`config.mk`:
```
export PLATFORM = ihp-sg13g2
export DESIGN_NAME = hazard_forward_unit
export DESIGN_NICKNAME = d
export VERILOG_FILES = /design/src/rtl/rv32i_types.sv /design/src/rtl/hazard_scoreboard.sv /design/src/rtl/hazard_forward_unit.sv
export SDC_FILE = /design/constraint.sdc
export NUM_CORES = 1
export LEC_CHECK = 0
export BUFFER_PORTS_ARGS = -buffer_cell sg13g2_buf_1
export CAP_MARGIN = 20
export CORE_UTILIZATION = 30
export DETAILED_ROUTE_END_ITERATION = 6
export GPL_TIMING_DRIVEN = 0
export PLACE_DENSITY_LB_ADDON = 0.15
export REMOVE_ABC_BUFFERS = 1
export SKIP_LAST_GASP = 1
export SYNTH_ARGS = -nofsm -noshare
export SYNTH_HDL_FRONTEND = slang
export SYNTH_SLANG_ARGS = --single-unit
```
`constraint.sdc`:
```
create_clock -name clk -period 2.9 [get_ports clk]
set_clock_uncertainty 0.05 [all_clocks]
set_input_delay 0.145 -clock clk [delete_from_list [all_inputs] [get_ports clk]]
set_output_delay 0.145 -clock clk [all_outputs]
set_load 0.05 [all_outputs]
```
`src/rtl/rv32i_types.sv`:
```
// Shared types for the hazard/forwarding logic.
// Producer kinds, the shadow-pipeline entry and the fwd_sel width helper.
package rv32i_types;

   typedef enum logic [1:0] {
      PK_ALU  = 2'd0,
      PK_LOAD = 2'd1,
      PK_LONG = 2'd2
   } prod_kind_t;

   // rd is stored zero-extended so one entry type serves any REG_ADDR_W
   localparam int RD_W_MAX = 8;

   typedef struct packed {
      logic                valid;
      logic [RD_W_MAX-1:0] rd;
      logic                we;
      prod_kind_t          kind;
   } shadow_ent_t;

   function automatic int fwd_sel_w(input int stages);
      return (stages < 1) ? 1 : $clog2(stages + 1);
   endfunction

endpackage

```
`src/rtl/hazard_scoreboard.sv`:
```
// Busy bits for long-latency destinations, with release bypass.
// Ports: clr_en/clr_rd release, set_en/set_rd claim, busy_vec, busy_eff.
module hazard_scoreboard #(
   parameter int REG_ADDR_W = 5,
   parameter int NUM_REGS   = 32
) (
   input  logic                  clk,
   input  logic                  rst,
   input  logic                  clr_en,
   input  logic [REG_ADDR_W-1:0] clr_rd,
   input  logic                  set_en,
   input  logic [REG_ADDR_W-1:0] set_rd,
   output logic [NUM_REGS-1:0]   busy_vec,
   output logic [NUM_REGS-1:0]   busy_eff
);

   logic [NUM_REGS-1:0] clr_mask;
   logic [NUM_REGS-1:0] set_mask;

   always_comb begin
      clr_mask = '0;
      set_mask = '0;
      if (clr_en)
         clr_mask[clr_rd] = 1'b1;
      if (set_en && set_rd != '0)
         set_mask[set_rd] = 1'b1;
   end

   // a register written back this cycle is no longer a hazard
   assign busy_eff = busy_vec & ~clr_mask;

   always_ff @(posedge clk or posedge rst) begin
      if (rst)
         busy_vec <= '0;
      else
         busy_vec <= busy_eff | set_mask;
   end

endmodule

```
`src/rtl/hazard_forward_unit.sv`:
```
// Shadow-pipeline hazard detection and registered forwarding selects.
// Ports: issue_* from ID, advance/flush control, long_* writeback, stall/fwd_sel/busy_vec/stall_count out.
module hazard_forward_unit
   import rv32i_types::*;
#(
   parameter  int NUM_SRC        = 2,
   parameter  int NUM_FWD_STAGES = 2,
   parameter  int REG_ADDR_W     = 5,
   parameter  int NUM_REGS       = 32,
   localparam int SEL_W          = fwd_sel_w(NUM_FWD_STAGES)
) (
   input  logic                                clk,
   input  logic                                rst,
   input  logic                                advance,
   input  logic                                flush,
   input  logic                                issue_valid,
   input  logic [NUM_SRC-1:0][REG_ADDR_W-1:0]  issue_rs,
   input  logic [NUM_SRC-1:0]                  issue_rs_used,
   input  logic [REG_ADDR_W-1:0]               issue_rd,
   input  logic                                issue_we,
   input  prod_kind_t                          issue_kind,
   input  logic                                long_done,
   input  logic [REG_ADDR_W-1:0]               long_rd,
   output logic                                stall,
   output logic [NUM_SRC-1:0][SEL_W-1:0]       fwd_sel,
   output logic [NUM_REGS-1:0]                 busy_vec,
   output logic [31:0]                         stall_count
);

   shadow_ent_t                   shadow_q [NUM_FWD_STAGES];
   shadow_ent_t                   new_ent;
   logic [NUM_SRC-1:0][SEL_W-1:0] next_sel;
   logic [NUM_REGS-1:0]           busy_eff;
   logic [NUM_SRC-1:0]            lu_hit;
   logic [NUM_SRC-1:0]            raw_hit;
   logic                          waw_hit;
   logic                          accepted;

   hazard_scoreboard #(
      .REG_ADDR_W (REG_ADDR_W),
      .NUM_REGS   (NUM_REGS)
   ) u_sb (
      .clk      (clk),
      .rst      (rst),
      .clr_en   (long_done),
      .clr_rd   (long_rd),
      .set_en   (advance && accepted && issue_kind == PK_LONG),
      .set_rd   (issue_rd),
      .busy_vec (busy_vec),
      .busy_eff (busy_eff)
   );

   // scan oldest to youngest so the youngest match is the last write
   always_comb begin
      next_sel = '0;
      lu_hit   = '0;
      raw_hit  = '0;
      for (int i = 0; i < NUM_SRC; i++) begin
         if (issue_rs_used[i] && issue_rs[i] != '0) begin
            for (int k = NUM_FWD_STAGES - 1; k >= 0; k--) begin
               if (shadow_q[k].valid && shadow_q[k].we &&
                   shadow_q[k].rd == RD_W_MAX'(issue_rs[i])) begin
                  next_sel[i] = SEL_W'(k + 1);
                  lu_hit[i]   = (k == 0) && (shadow_q[k].kind == PK_LOAD);
               end
            end
            raw_hit[i] = busy_eff[issue_rs[i]];
         end
      end
   end

   assign waw_hit  = (issue_kind == PK_LONG) && busy_eff[issue_rd];
   assign stall    = issue_valid && !flush &&
                     ((|lu_hit) || (|raw_hit) || waw_hit);
   assign accepted = issue_valid && !stall && !flush;

   // long ops write through the scoreboard, never through the bypass
   always_comb begin
      new_ent       = '0;
      new_ent.valid = 1'b1;
      new_ent.rd    = RD_W_MAX'(issue_rd);
      new_ent.we    = issue_we && (issue_kind != PK_LONG);
      new_ent.kind  = issue_kind;
   end

   always_ff @(posedge clk or posedge rst) begin
      if (rst) begin
         for (int k = 0; k < NUM_FWD_STAGES; k++)
            shadow_q[k] <= '0;
         fwd_sel     <= '0;
         stall_count <= '0;
      end else if (advance) begin
         for (int k = 1; k < NUM_FWD_STAGES; k++)
            shadow_q[k] <= shadow_q[k-1];
         shadow_q[0] <= accepted ? new_ent : '0;
         fwd_sel     <= accepted ? next_sel : '0;
         if (stall && stall_count != 32'hFFFF_FFFF)
            stall_count <= stall_count + 32'd1;
      end
   end

endmodule
```
=== Word level (Yosys, flattened, before mapping) ===
Index checks and enable logic that the tools add are counted.

* Eq/ne operators: 8
* $add $sub $neg: 1
* Mux-type cells: 26
* Bitwise logic cells: 3
* Reduce and logical (&&, ||, !) cells: 30
* Magnitude comparators: 6

{| class="wikitable"
|+ Operators by type and width
! cell !! count
|-
| 32-bit two-way mux || 2
|-
| 32-bit by 1-bit adder with 32-bit output (second input constant) || 1
|-
| 32-bit AND || 1
|-
| 8-bit by 5-bit equality test with 1-bit output || 4
|-
| 32-bit inequality test (second input constant) || 1
|-
| 32-bit inverter || 1
|-
| 32-bit OR || 1
|-
| 5-bit by 6-bit less-than comparator with 1-bit output (second input constant) || 4
|-
| 1-bit logical AND || 20
|-
| 1-bit binary-select mux with 5-bit select || 3
|-
| 5-bit nonzero test || 3
|-
| 12-bit two-way mux || 1
|-
| 2-bit two-way mux || 6
|-
| 1-bit two-way mux || 11
|-
| 1-bit demux with 5-bit select || 2
|-
| 5-bit by 1-bit >= comparator with 1-bit output (second input constant) || 2
|-
| 4-bit two-way mux || 1
|-
| 2-bit OR reduction || 2
|-
| 2-bit by 1-bit equality test with 1-bit output (second input constant) || 1
|-
| 2-bit equality test (second input constant) || 1
|-
| 1-bit logical NOT || 2
|-
| 1-bit logical OR || 2
|-
| 2-bit inequality test (second input constant) || 1
|-
| 2-bit AND reduction || 1
|}

* Input bits: 31
* Register bits after elaboration: 90
* Output and inout bits: 69

=== Logic depth before layout (Yosys ltp) ===
Gate-level depths: netlist of run 1.

* Word-level depth: 22
* Mapped depth: 13

=== By module ===
From an unflattened synthesis of run 1, not the netlist that was laid out.

* Cell total of the unflattened synthesis: 559
* Area total of the unflattened synthesis: 9,786.8 um^2

{| class="wikitable"
|+ Modules (own cells, without submodules)
! module !! sequential area each (um^2) !! cells an instance !! area each (um^2) !! times used
|-
| hazard_forward_unit || 2,547.4 || 355 || 6,633.4 || 1
|-
| hazard_scoreboard || 1,567.6 || 204 || 3,153.4 || 1
|}

=== Worst setup path after synthesis of run 1 ===
Ideal clock, no wire load.

* Path kind: reg2reg
* From: register stall_count[3]
* To: register stall_count[12]
* Arrival time: 1.682 ns
* Required time: 2.717 ns
* Period minus slack after synthesis: 1.865 ns
* Setup slack: 1.035 ns
* Cell stages (with the launch flop): 11
* Cell sequence: dfrbpq_1 > nand3_1 > or4_1 > nor3_1 > nand4_1 > nor4_2 > nand4_1 > buf_2 > nand4_1 > nor3_1 > xor2_1

* Word-level cells in the longest chain between the ends: 3
* Elaborated cells between the ends (all ways): 4
* Classes of those cells: add/sub (1); eq/ne (1); reduce/logical (2)

{| class="wikitable"
|+ Ends and longest elaborated chain
! item !! line !! source
|-
| start: declaration || hazard_forward_unit.sv:27 || <nowiki>output logic [31:0] stall_count</nowiki>
|-
| start signal: assignment || hazard_forward_unit.sv:98 || <nowiki>stall_count <= stall_count + 32'd1;</nowiki>
|-
| branches (longest 3 deep; another with 32-bit by 1-bit adder with 32-bit output) || -- ||
|}

Parallel ways; which one is timed is not known.
A chain may end at the register's enable or synchronous reset.

=== Worst setup path after layout of run 1 ===
* From: input port long_rd[3]
* To: register u_sb.busy_vec[14]

* Word-level cells in the longest chain between the ends: 22
* Elaborated cells between the ends (all ways): 29
* Classes of those cells: order compare (2); mux (12); bitwise (3); reduce/logical (12)

{| class="wikitable"
|+ Ends and longest elaborated chain
! item !! line !! source
|-
| start: declaration || hazard_forward_unit.sv:23 || <nowiki>input logic [REG_ADDR_W-1:0] long_rd,</nowiki>
|-
| 5-bit by 6-bit less-than comparator with 1-bit output (implied by the code) / 5-bit by 1-bit >= comparator with 1-bit output (equally long branches) || hazard_scoreboard.sv:24 || <nowiki>clr_mask[clr_rd] = 1'b1;</nowiki>
|-
| 1-bit logical AND (implied by the code) || hazard_scoreboard.sv:24 ||
|-
| 1-bit two-way mux (implied by the code) || hazard_scoreboard.sv:24 ||
|-
| 1-bit demux with 5-bit select * || hazard_scoreboard.sv:24 ||
|-
| 32-bit two-way mux * || hazard_scoreboard.sv:23 || <nowiki>if (clr_en)</nowiki>
|-
| 32-bit inverter * || hazard_scoreboard.sv:30 || <nowiki>assign busy_eff = busy_vec & ~clr_mask;</nowiki>
|-
| 32-bit AND * || hazard_scoreboard.sv:30 ||
|-
| 1-bit binary-select mux with 5-bit select || hazard_forward_unit.sv:67 || <nowiki>raw_hit[i] = busy_eff[issue_rs[i]];</nowiki>
|-
| [3 not listed] || -- ||
|-
| 1-bit logical OR (2 in series) || hazard_forward_unit.sv:74 || <nowiki>((|lu_hit) || (|raw_hit) || waw_hit);</nowiki>
|-
| 1-bit logical AND || hazard_forward_unit.sv:73 || <nowiki>assign stall = issue_valid && !flush &&</nowiki>
|-
| 1-bit logical NOT || hazard_forward_unit.sv:75 || <nowiki>assign accepted = issue_valid && !stall && !flush;</nowiki>
|-
| 1-bit logical AND (2 in series) || hazard_forward_unit.sv:75 ||
|-
| 1-bit logical AND (2 in series) || hazard_forward_unit.sv:47 || <nowiki>.set_en (advance && accepted && issue_kind == PK_LONG),</nowiki>
|-
| 1-bit logical AND || hazard_scoreboard.sv:25 || <nowiki>if (set_en && set_rd != '0)</nowiki>
|-
| 32-bit two-way mux || hazard_scoreboard.sv:25 ||
|-
| 32-bit OR * || hazard_scoreboard.sv:36 || <nowiki>busy_vec <= busy_eff | set_mask;</nowiki>
|-
| end signal: assignment || hazard_scoreboard.sv:36 ||
|-
| end: declaration || hazard_scoreboard.sv:13 || <nowiki>output logic [NUM_REGS-1:0] busy_vec,</nowiki>
|}

Mark *: on every way between the ends. The rest lies on a longest branch, timed or not. The select of a mux whose other input is x is not followed.

==> reports/results.ini, run 1 <==
[grt]
grt_pass1_vias=5803
antenna_found_initial=0
grt_util_metal3=0.141
grt.total_usage=0.0817
grtUsagemetal2=0.186
grt_pass1_wl_um=43800
grt_max_degree=17
busiest_layer=Metal2
use_metal4=0.00390
grt_overflow=0

[sta]
relSlewSlack=0.795
tightest_slew_ns=0.514
finalCritPeriodShare=0.936
slew_violations=0
setup_viol=0
hold_violations=0
worst_slack_ns=0.186
fmax_ghz=0.368
period_minus_slack_ns=2.71
holdWs_ns=0.0648
rsz0062_at_grt=no
drv_fanout=1

[routing]
wl_metal4_um=1770
wl_metal2_um=13400
antenna_left=0
routed_wl_um=29600
dr.pass1.iters=4
wl_metal3_um=14300
via_count=5709
wl_per_cell_um=36.4
route.detailed.drc=0
vias_per_cell=7.02
drtIter0Drc=510

[status]
violations=max-fanout violations
status=finished with violations

[floorplanning]
tap_cells=0
die-area_mm2=0.0485
rows=48
die_w_um=220
initial_core_util=0.307
coreArea_mm2=0.0335
die_y_um=220
ios=100

[worst_setup_path]
cpMostUsedCell=buf_1
worstPathRequired_ns=3.00
cp_max_fo=8
slowest_stage=nand3_1
path_class=in2reg
start_kind=input pin
max_stage_delay_ns=0.46
path_cells=buf_1 > nor2b_1 > nand3_1 > nand4_1 > nand4_1 > nor4_2 > a21oi_1 > nor4_2 > buf_1 > buf_1 > nand3_1 > o21ai_1
crit_path_end_kind=flip-flop
cp_data_arrival_time_ns=2.81

[synthesis]
synth_top_area_cell=dfrbpq_1
synth.top_cell.area_share=0.400
avgSynthCellArea_um2=15.3
synth_cells=671
synth_common_cells=dfrbpq_1 (84), nand3_1 (73), nand2_1 (62)
ys_warn_count=1
synth_ff_type=dfrbpq_1
ys_seq_elements=84
seq_area_frac_synth=0.400
synth_area_leaders=dfrbpq_1 (40%), nand3_1 (6.4%), nand4_1 (6.2%)
synth_most_common_cell=dfrbpq_1
synth.distinct_cells=34
netlist_area_mm2=0.0103

[pwr]
switching_power_w=0.000742
p_int_w=0.00258
seqPwrFrac=0.505
switching_share=0.223
p_leak_nw=1410
peakVddDrop_mv=5.19
combPwrFrac=0.117
p_clk_frac=0.377
power.density_mw_per_mm2=289

[cts]
post-cts-setup-buffer-count=0
clkTransAtPathRegs_ns=0.03
cts_max_level=4
insertion_delay_ns=0.30
cts_buffers=17
clkSinkCount=84
clockBufferDepth=2
cts-root-buf=buf_8
tritoncts=done

[placed_design]
port_buffers=99
hpwl_um=23700
gp_congestion=0.540
post-place-ws_ns=-0.107
dp.cells=781
dpl_cell_area_mm2=0.0106

[layout]
syn_to_final_growth_pct=12.0
nFillCells=2235
instances_no_fill=813
nets=834
antennaDiodeCount=0
fin_util=0.343
drive_above_1_share=0.0480
fin_area_mm2=0.0115

[min_path]
hold_class=in2reg

[flow_run]
maxCapViolCount=0

cell usage in the layout (no fill, tap or decap), types with 2 or more instances in the layout:
cell type	count
nor2_1	24
buf_1	159
nand2_2	2
nor4_2	9
nand2_1	62
nand2b_1	10
mux2_1	8
and3_1	4
xnor2_1	20
inv_1	51
and2_1	19
nor2b_2	4
nor2_2	4
a221oi_1	9
o21ai_1	56
nand3b_1	8
a21oi_1	16
buf_16	16
dlygate4sd3_1	3
nand3_1	73
nor3_1	19
nand4_1	59
xor2_1	30
a22oi_1	9
nor2b_1	28
dfrbpq_1	84
and4_1	3
nor4_1	18
final timing paths:
check | from | to | slack [ns] | cells past startpoint
worst max-delay path | long_rd[3] | u_sb.busy_vec[14] | 0.19 | 12
worst min-delay path | issue_rd[0] | shadow_q[15] | 0.06 | 3
worst max register to register | u_sb.busy_vec[23] | stall_count[26] | 0.47 | 13
worst min register to register | stall_count[22] | stall_count[22] | 0.23 | 1
max in group asynchronous | rst | shadow_q[15] | 2.02 | 5
min in group asynchronous | rst | u_sb.busy_vec[5] | 0.36 | 4
worst max-delay path: cells and delay by family:
family | cells | cell delay [ns]
AND/OR/NAND/NOR | 7 | 1.82
AO/OA/AOI/OAI | 2 | 0.32
buffers and inverters | 3 | 0.52
per-stage QoR:
step | TNS [ns] | total power [W]
after floorplan | 0 | 0.00192
after global placement | -87.39 | 0.00206
after detailed placement | -0.579 | 0.00208
after CTS | 0 | 0.00335
after global routing | 0 | 0.00343
final | 0 | 0.00332
layout make-up:
type                       instances  area, um^2  area share
clock inverter                    12        65.3     0.00567
sequential                        84        4120       0.357
clock buffer                      17         749      0.0651
inverter                          39         212      0.0184
timing repair buffer             163        1210       0.105
multi-input combinational        498        5160       0.448
registers in the layout, indices dropped and copies added, names as in the netlist:
| name | count |
|---|---|
| shadow_q | 16 |
| u_sb.busy_vec | 32 |
| stall_count | 32 |
| fwd_sel | 4 |
logic make-up (layout without fill, tap and decap cells):
kind of cell | after synthesis | after routing | synth area share
and+or+nand+nor | 349 | 349 | 0.327
AOI/OAI and AO/OA | 90 | 90 | 0.0857
buffers and inverters | 89 | 231 | 0.0992
DFF | 84 | 84 | 0.400
xor gates and xnor gates | 50 | 50 | 0.0706
muxes | 9 | 9 | 0.0178
what timing repair did:
action                                 4_1_cts  5_1_grt
setup endpoints to repair                    0        1
resized for setup                            0        2
hold buffers                                 3        0
endpoints found under the hold margin        3        0
power groups by stage:
stage | registers [W] | logic [W] | clock network, W
detailed placement | 0.00169 | 0.000385 | 0
CTS | 0.00168 | 0.000389 | 0.00128
floorplan | 0.00177 | 0.000145 | 0
finish | 0.00168 | 0.000390 | 0.00125
global placement | 0.00170 | 0.000359 | 0
global route | 0.00169 | 0.000421 | 0.00132
metal layers:
layer / vias up / part of all wire
Metal1: 2721 / -
Metal2: 2719 / 0.45
Metal3: 252 / 0.48
Metal4: 17 / 0.060
Metal5: - / 0.0044
Power figures use the tool's default switching activity.
==> run 2: changes to the inputs <==
- CORE_UTILIZATION: 30 -> 63
==> run 2 against run 1 <==
- the flow still finishes with violations (max-fanout violations)
- hold slack got worse by 0.032 ns
- power is 15% lower
- count of clock-buffer cells in the layout unchanged
- critical endpoint is now stall
- largest power group unchanged
==> reports/results.ini, run 2 (synthesized netlist as in run 1, its figures left out) <==
[grt]
grt.total_usage=0.130  ; +0.0479
grt_pass1_wl_um=38600  ; -12%
grt_pass1_vias=5622  ; -3.1%
grt_overflow=0  ; unchanged
antenna_found_initial=0  ; unchanged
grt_max_degree=17  ; unchanged

[floorplanning]
die_y_um=163  ; -26%
die_w_um=163  ; -26%
die-area_mm2=0.0265  ; -45%
tap_cells=0  ; unchanged
initial_core_util=0.648  ; +0.341
ios=100  ; unchanged
coreArea_mm2=0.0159  ; -53%
rows=33  ; -31%

[placed_design]
gp_congestion=0.604  ; +12%
dp.cells=782  ; +0.13%
dpl_cell_area_mm2=0.0106  ; about the same
hpwl_um=19900  ; -16%
port_buffers=99  ; unchanged

[sta]
tightest_slew_ns=0.424  ; -0.0897 ns
fmax_ghz=0.361  ; -1.9%
slew_violations=0  ; unchanged
relSlewSlack=0.831  ; +0.0358
hold_violations=0  ; unchanged
period_minus_slack_ns=2.77  ; +0.0535 ns
setup_tns_ns=0  ; unchanged
finalCritPeriodShare=0.954  ; +0.0185
rsz0062_at_grt=no
drv_fanout=1  ; unchanged
setup_viol=0  ; unchanged

[worst_setup_path]
worstPathRequired_ns=2.71  ; -0.29 ns
cp_max_fo=8  ; unchanged
path_cells=buf_1 > nor2b_2 > buf_1 > buf_1 > nand3_1 > nand4_1 > nand4_1 > nor4_2 > a21oi_1 > nor4_2 > buf_1 > buf_1 > buf_1 > nor2b_1 > buf_1
cpMostUsedCell=buf_1
reg2reg_slack_ns=0.63  ; +0.16 ns
crit_path_end_kind=output pin
start_kind=input pin
worst_r2r_endpoint=u_sb.busy_vec[21]
path_class=in2out
crit_family=buffers and inverters
ff2ff_path_depth=10  ; -3
cp_data_arrival_time_ns=2.57  ; -0.24 ns
slowest_stage=buf_1
max_stage_delay_ns=0.23  ; -0.23 ns
timing.rr.start=u_sb.busy_vec[17]
path_buf_inv=7  ; +4

[pwr]
power.density_mw_per_mm2=251  ; -13%
combPwrFrac=0.136  ; +0.019
seqPwrFrac=0.594  ; +0.089
switching_share=0.231  ; +0.00764
power_w=0.00282  ; -15%
peakVddDrop_mv=2.81  ; -46%
p_clk_frac=0.271  ; -0.106
p_leak_nw=349  ; -75%
switching_power_w=0.000651  ; -12%
p_int_w=0.00217  ; -16%

[layout]
layout_commonest_cell=buf_1
nets=845  ; +1.3%
layout_common_cells=buf_1 (167), dfrbpq_1 (84), nand3_1 (73)
antennaDiodeCount=0  ; unchanged
fin_area_mm2=0.0112  ; -2.5%
fin_util=0.708  ; +0.364
instances_no_fill=824  ; +1.4%
largest_registers=stall_count (32), u_sb.busy_vec (32), shadow_q (16)
nFillCells=746  ; -67%
syn_to_final_growth_pct=9.21
drive_above_1_share=0.0498  ; +0.00179

[cts]
clkSinkCount=84  ; unchanged
cts_max_level=4  ; unchanged
clockBufferDepth=2  ; unchanged
insertion_delay_ns=0.34  ; +0.04 ns
clkTransAtPathRegs_ns=0.04  ; about the same
tritoncts=done
cts_buffers=17  ; unchanged
cts-resized-gates=0  ; unchanged
cts-root-buf=buf_4

[routing]
routed_wl_um=25700  ; -13%
wl_per_cell_um=31.2  ; -14%
dr.pass1.iters=6  ; +2
route.detailed.drc=0  ; unchanged
vias_per_cell=7.31  ; +4.1%
via_count=6025  ; +5.5%
drtIter0Drc=681  ; +34%
antenna_left=0  ; unchanged

[min_path]
min-delay-start=issue_rd[3]
hold_class=in2reg
whs_path_depth=3  ; unchanged
hold_path_end=shadow_q[18]

[status]
violations=max-fanout violations
status=finished with violations

[flow_run]
maxCapViolCount=0  ; unchanged

==> run 2: changes by cell type in the layout (fill, tap and decap cells not counted) <==
cell / delta
nor4_1: +1
nor4_2: -1
buf_4: +1
buf_2: +3
buf_1: +8
buf_8: +15
buf_16: -16
==> run 2: what timing repair did <==
action	CTS	global route
endpoints found under the hold margin	3	0
setup endpoints to repair	0	1
setup buffers	0	10
hold buffers	3	0
==> run 2: routing by layer <==
metal   vias up  GRT usage  wire (um)
Metal3      511      0.193      11200
Metal1     2747          -          -
Metal4       25     0.0142       3070
Metal5        -          0        122
Metal2     2742      0.328      11300
==> run 2: power by group through the flow <==
stage	Clock [W]	Sequential, W	Combinational, W
4_1_cts	0.000773	0.00167	0.000375
3_3_place_gp	0	0.00169	0.000342
6_report	0.000763	0.00167	0.000382
2_1_floorplan	0	0.00177	0.000145
3_5_place_dp	0	0.00169	0.000370
5_1_grt	0.000820	0.00168	0.000406
==> run 2: layout make-up <==
type / instances / area (um^2) / area share
clock buffer: 17 / 392 / 0.0349
timing repair buffer: 174 / 1300 / 0.116
multi-input combinational: 498 / 5150 / 0.458
clock inverter: 12 / 65.3 / 0.00582
sequential: 84 / 4120 / 0.366
inverter: 39 / 212 / 0.0189
==> run 2: through the flow <==
| step | hold WS, ns | worst slack, ns |
|---|---|---|
| floorplan | 0.169 | 0.0936 |
| global placement | 0.227 | -1.17 |
| detailed placement | 0.234 | -0.0435 |
| CTS | 0.0193 | 0.157 |
| global route | 0.0325 | 0.0486 |
| finish | 0.0328 | 0.132 |
==> run 2: worst max-delay path by stage <==
stage / startpoint / end / slack, ns / cells past startpoint
3_3_place_gp: long_done / u_sb.busy_vec[9] / -1.17 / 10
5_1_grt: long_done / stall / 0.05 / 15
4_1_cts: long_done / stall / 0.16 / 15
3_5_place_dp: long_done / u_sb.busy_vec[21] / -0.04 / 14
2_1_floorplan: long_done / u_sb.busy_vec[28] / 0.09 / 9
6_report: long_done / stall / 0.13 / 15
==> run 2: worst register-to-register path, stage by stage (launching register included) <==
cell and delay [ns]:
dfrbpq_1 0.19, and2_1 0.08, a221oi_1 0.18, nor4_1 0.10, nor4_1 0.20, a221oi_1 0.14, nor4_2 0.11, buf_1 0.20
buf_1 0.24, nand3_1 0.39, o21ai_1 0.23
==> run 3: changes to the inputs <==
--- a/config.mk
+++ b/config.mk
@@ -8,5 +8,6 @@
 export BUFFER_PORTS_ARGS = -buffer_cell sg13g2_buf_1
 export CAP_MARGIN = 20
-export CORE_UTILIZATION = 63
+export CORE_MARGIN = 20
+export CORE_UTILIZATION = 58
 export DETAILED_ROUTE_END_ITERATION = 6
 export GPL_TIMING_DRIVEN = 0
==> constraint.sdc (replaced) <==
create_clock -name clk -period 3.1 [get_ports clk]
set_clock_uncertainty 0.05 [all_clocks]
set_input_delay 0.155 -clock clk [delete_from_list [all_inputs] [get_ports clk]]
set_output_delay 0.155 -clock clk [all_outputs]
set_load 0.005 [all_outputs]
==> run 3 against run 2 <==
- the flow still finishes with violations (max-fanout violations)
- flip-flop and latch count did not move
- first-iteration DRC count fell by 24%
- global-route usage fell by 1.5 points
- highest routed layer unchanged
==> reports/results.ini, run 3 (synthesized netlist as in run 1, its figures left out) <==
[status]
violations=max-fanout violations
status=finished with violations

[floorplanning]
ios=100  ; unchanged
die_y_um=173  ; +6.4%
tap_cells=0  ; unchanged
rows=34  ; +3.0%
initial_core_util=0.602  ; -0.0463
die-area_mm2=0.0300  ; +13%
coreArea_mm2=0.0171  ; +7.7%
die_w_um=173  ; +6.4%

[placed_design]
post-place-ws_ns=0.294  ; +0.337 ns
gp_congestion=0.555  ; -8.1%
dp.cells=785  ; +0.38%
port_buffers=99  ; unchanged
dpl_cell_area_mm2=0.0107  ; +0.20%
hpwl_um=20500  ; +3.2%

[layout]
instances_no_fill=817  ; -0.85%
layout_commonest_cell=buf_1
largest_registers=stall_count (32), u_sb.busy_vec (32), shadow_q (16)
syn_to_final_growth_pct=8.65
layout_common_cells=buf_1 (164), dfrbpq_1 (84), nand3_1 (73)
nets=838  ; -0.83%
nFillCells=869  ; +16%
drive_above_1_share=0.0453  ; -0.00447
antennaDiodeCount=0  ; unchanged
fin_area_mm2=0.0112  ; -0.52%

[sta]
period_minus_slack_ns=2.60
setup_tns_ns=0  ; unchanged
tightest_slew_ns=0.435  ; +0.0114 ns
slew_violations=0  ; unchanged
fmax_ghz=0.385
hold_violations=0  ; unchanged
rsz0062_at_grt=no
setup_viol=0  ; unchanged
drv_fanout=1  ; unchanged
relSlewSlack=0.826  ; -0.00456
worst_slack_ns=0.502  ; +0.370 ns
finalCritPeriodShare=0.838

[routing]
routed_wl_um=25700  ; +0.20%
wl_per_cell_um=31.5  ; +1.1%
route.detailed.drc=0  ; unchanged
dr.pass1.iters=4  ; -2
vias_per_cell=7.08  ; -3.2%
drtIter0Drc=520  ; -24%
via_count=5783  ; -4.0%
antenna_left=0  ; unchanged

[worst_setup_path]
start_kind=input pin
cp_data_arrival_time_ns=2.73  ; +0.16 ns
timing.rr.start=u_sb.busy_vec[23]
crit_path_end_kind=flip-flop
worst_r2r_endpoint=u_sb.busy_vec[10]
ff2ff_path_depth=11  ; +1
cp_max_fo=8  ; unchanged
reg2reg_slack_ns=0.79  ; +0.16 ns
path_class=in2reg
worstPathRequired_ns=3.23  ; +0.52 ns

[cts]
insertion_delay_ns=0.34  ; about the same
post-cts-setup-buffer-count=0  ; unchanged
cts-resized-gates=0  ; unchanged
tritoncts=done
clkTransAtPathRegs_ns=0.04  ; about the same
cts_buffers=17  ; unchanged
clkSinkCount=84  ; unchanged
cts_max_level=4  ; unchanged
clockBufferDepth=2  ; unchanged
cts-root-buf=buf_4

[grt]
grt_overflow=0  ; unchanged
grt_pass1_vias=5657  ; +0.62%
antenna_found_initial=0  ; unchanged
grt_pass1_wl_um=39500  ; +2.1%
grt.total_usage=0.115  ; -0.0150
grt_max_degree=17  ; unchanged

[flow_run]
maxCapViolCount=0  ; unchanged

[pwr]
p_leak_nw=420  ; +20%
power.density_mw_per_mm2=228  ; -9.1%
peakVddDrop_mv=2.09  ; -26%
power_w=0.00255  ; -9.6%

[min_path]
hold_class=in2reg
whs_path_depth=3  ; unchanged
min-delay-start=issue_rd[3]
hold_path_end=shadow_q[18]

## run 3: changes by cell type in the layout (fill, tap and decap cells not counted)
cell | before | now
buf_2 | 4 | 0
buf_1 | 167 | 164
## run 3: routing by layer
metal / vias to the layer above / GRT usage / part of all wire / wire, um
Metal3: 371 / 0.179 / 0.44 / 11300
Metal2: 2669 / 0.284 / 0.47 / 12100
Metal1: 2725 / - / - / -
Metal5: - / 0 / 0.0030 / 76
Metal4: 18 / 0.00928 / 0.087 / 2240
## run 3: where the power goes
group	switching (W)	internal, W
Clock	0.000308	0.000401
Combinational	0.000173	0.000100
Sequential	0.0000409	0.00153
## run 3: timing repair
action	4_1_cts	5_1_grt
hold buffers	3	0
setup endpoints to repair	0	0
hold endpoints to repair	3	0
## run 3: worst max-delay path by stage
stage,start,endpoint
after floorplan,long_done,u_sb.busy_vec[28]
after global placement,long_done,u_sb.busy_vec[9]
after detailed placement,issue_rs[2],u_sb.busy_vec[10]
after CTS,issue_rs[2],u_sb.busy_vec[10]
after global routing,long_rd[4],u_sb.busy_vec[10]
final,issue_rs[2],u_sb.busy_vec[10]
## run 3: critical path, cell delays in order
cell and delay, ns:
buf_1 0.05, buf_1 0.18, buf_1 0.19, buf_1 0.18, buf_1 0.20, nor2b_1 0.06, a221oi_1 0.23, nor4_2 0.11
nand4_1 0.08, a221oi_1 0.11, nor4_2 0.17, buf_1 0.16, buf_1 0.22, nand3_1 0.42, o21ai_1 0.21
## run 3: final cells by class
| class | instances | area [um^2] | area share |
|---|---|---|---|
| multi-input combinational | 498 | 5150 | 0.461 |
| sequential | 84 | 4120 | 0.368 |
| timing repair buffer | 167 | 1240 | 0.111 |
| clock buffer | 17 | 392 | 0.0351 |
| inverter | 39 | 212 | 0.0190 |
| clock inverter | 12 | 65.3 | 0.00585 |
## run 3: through the flow
stage                util  hold slack (ns)
finish              0.654           0.0346
global route        0.654           0.0298
CTS                 0.654           0.0237
detailed placement  0.624            0.232
global placement    0.597            0.227
floorplan               -            0.179
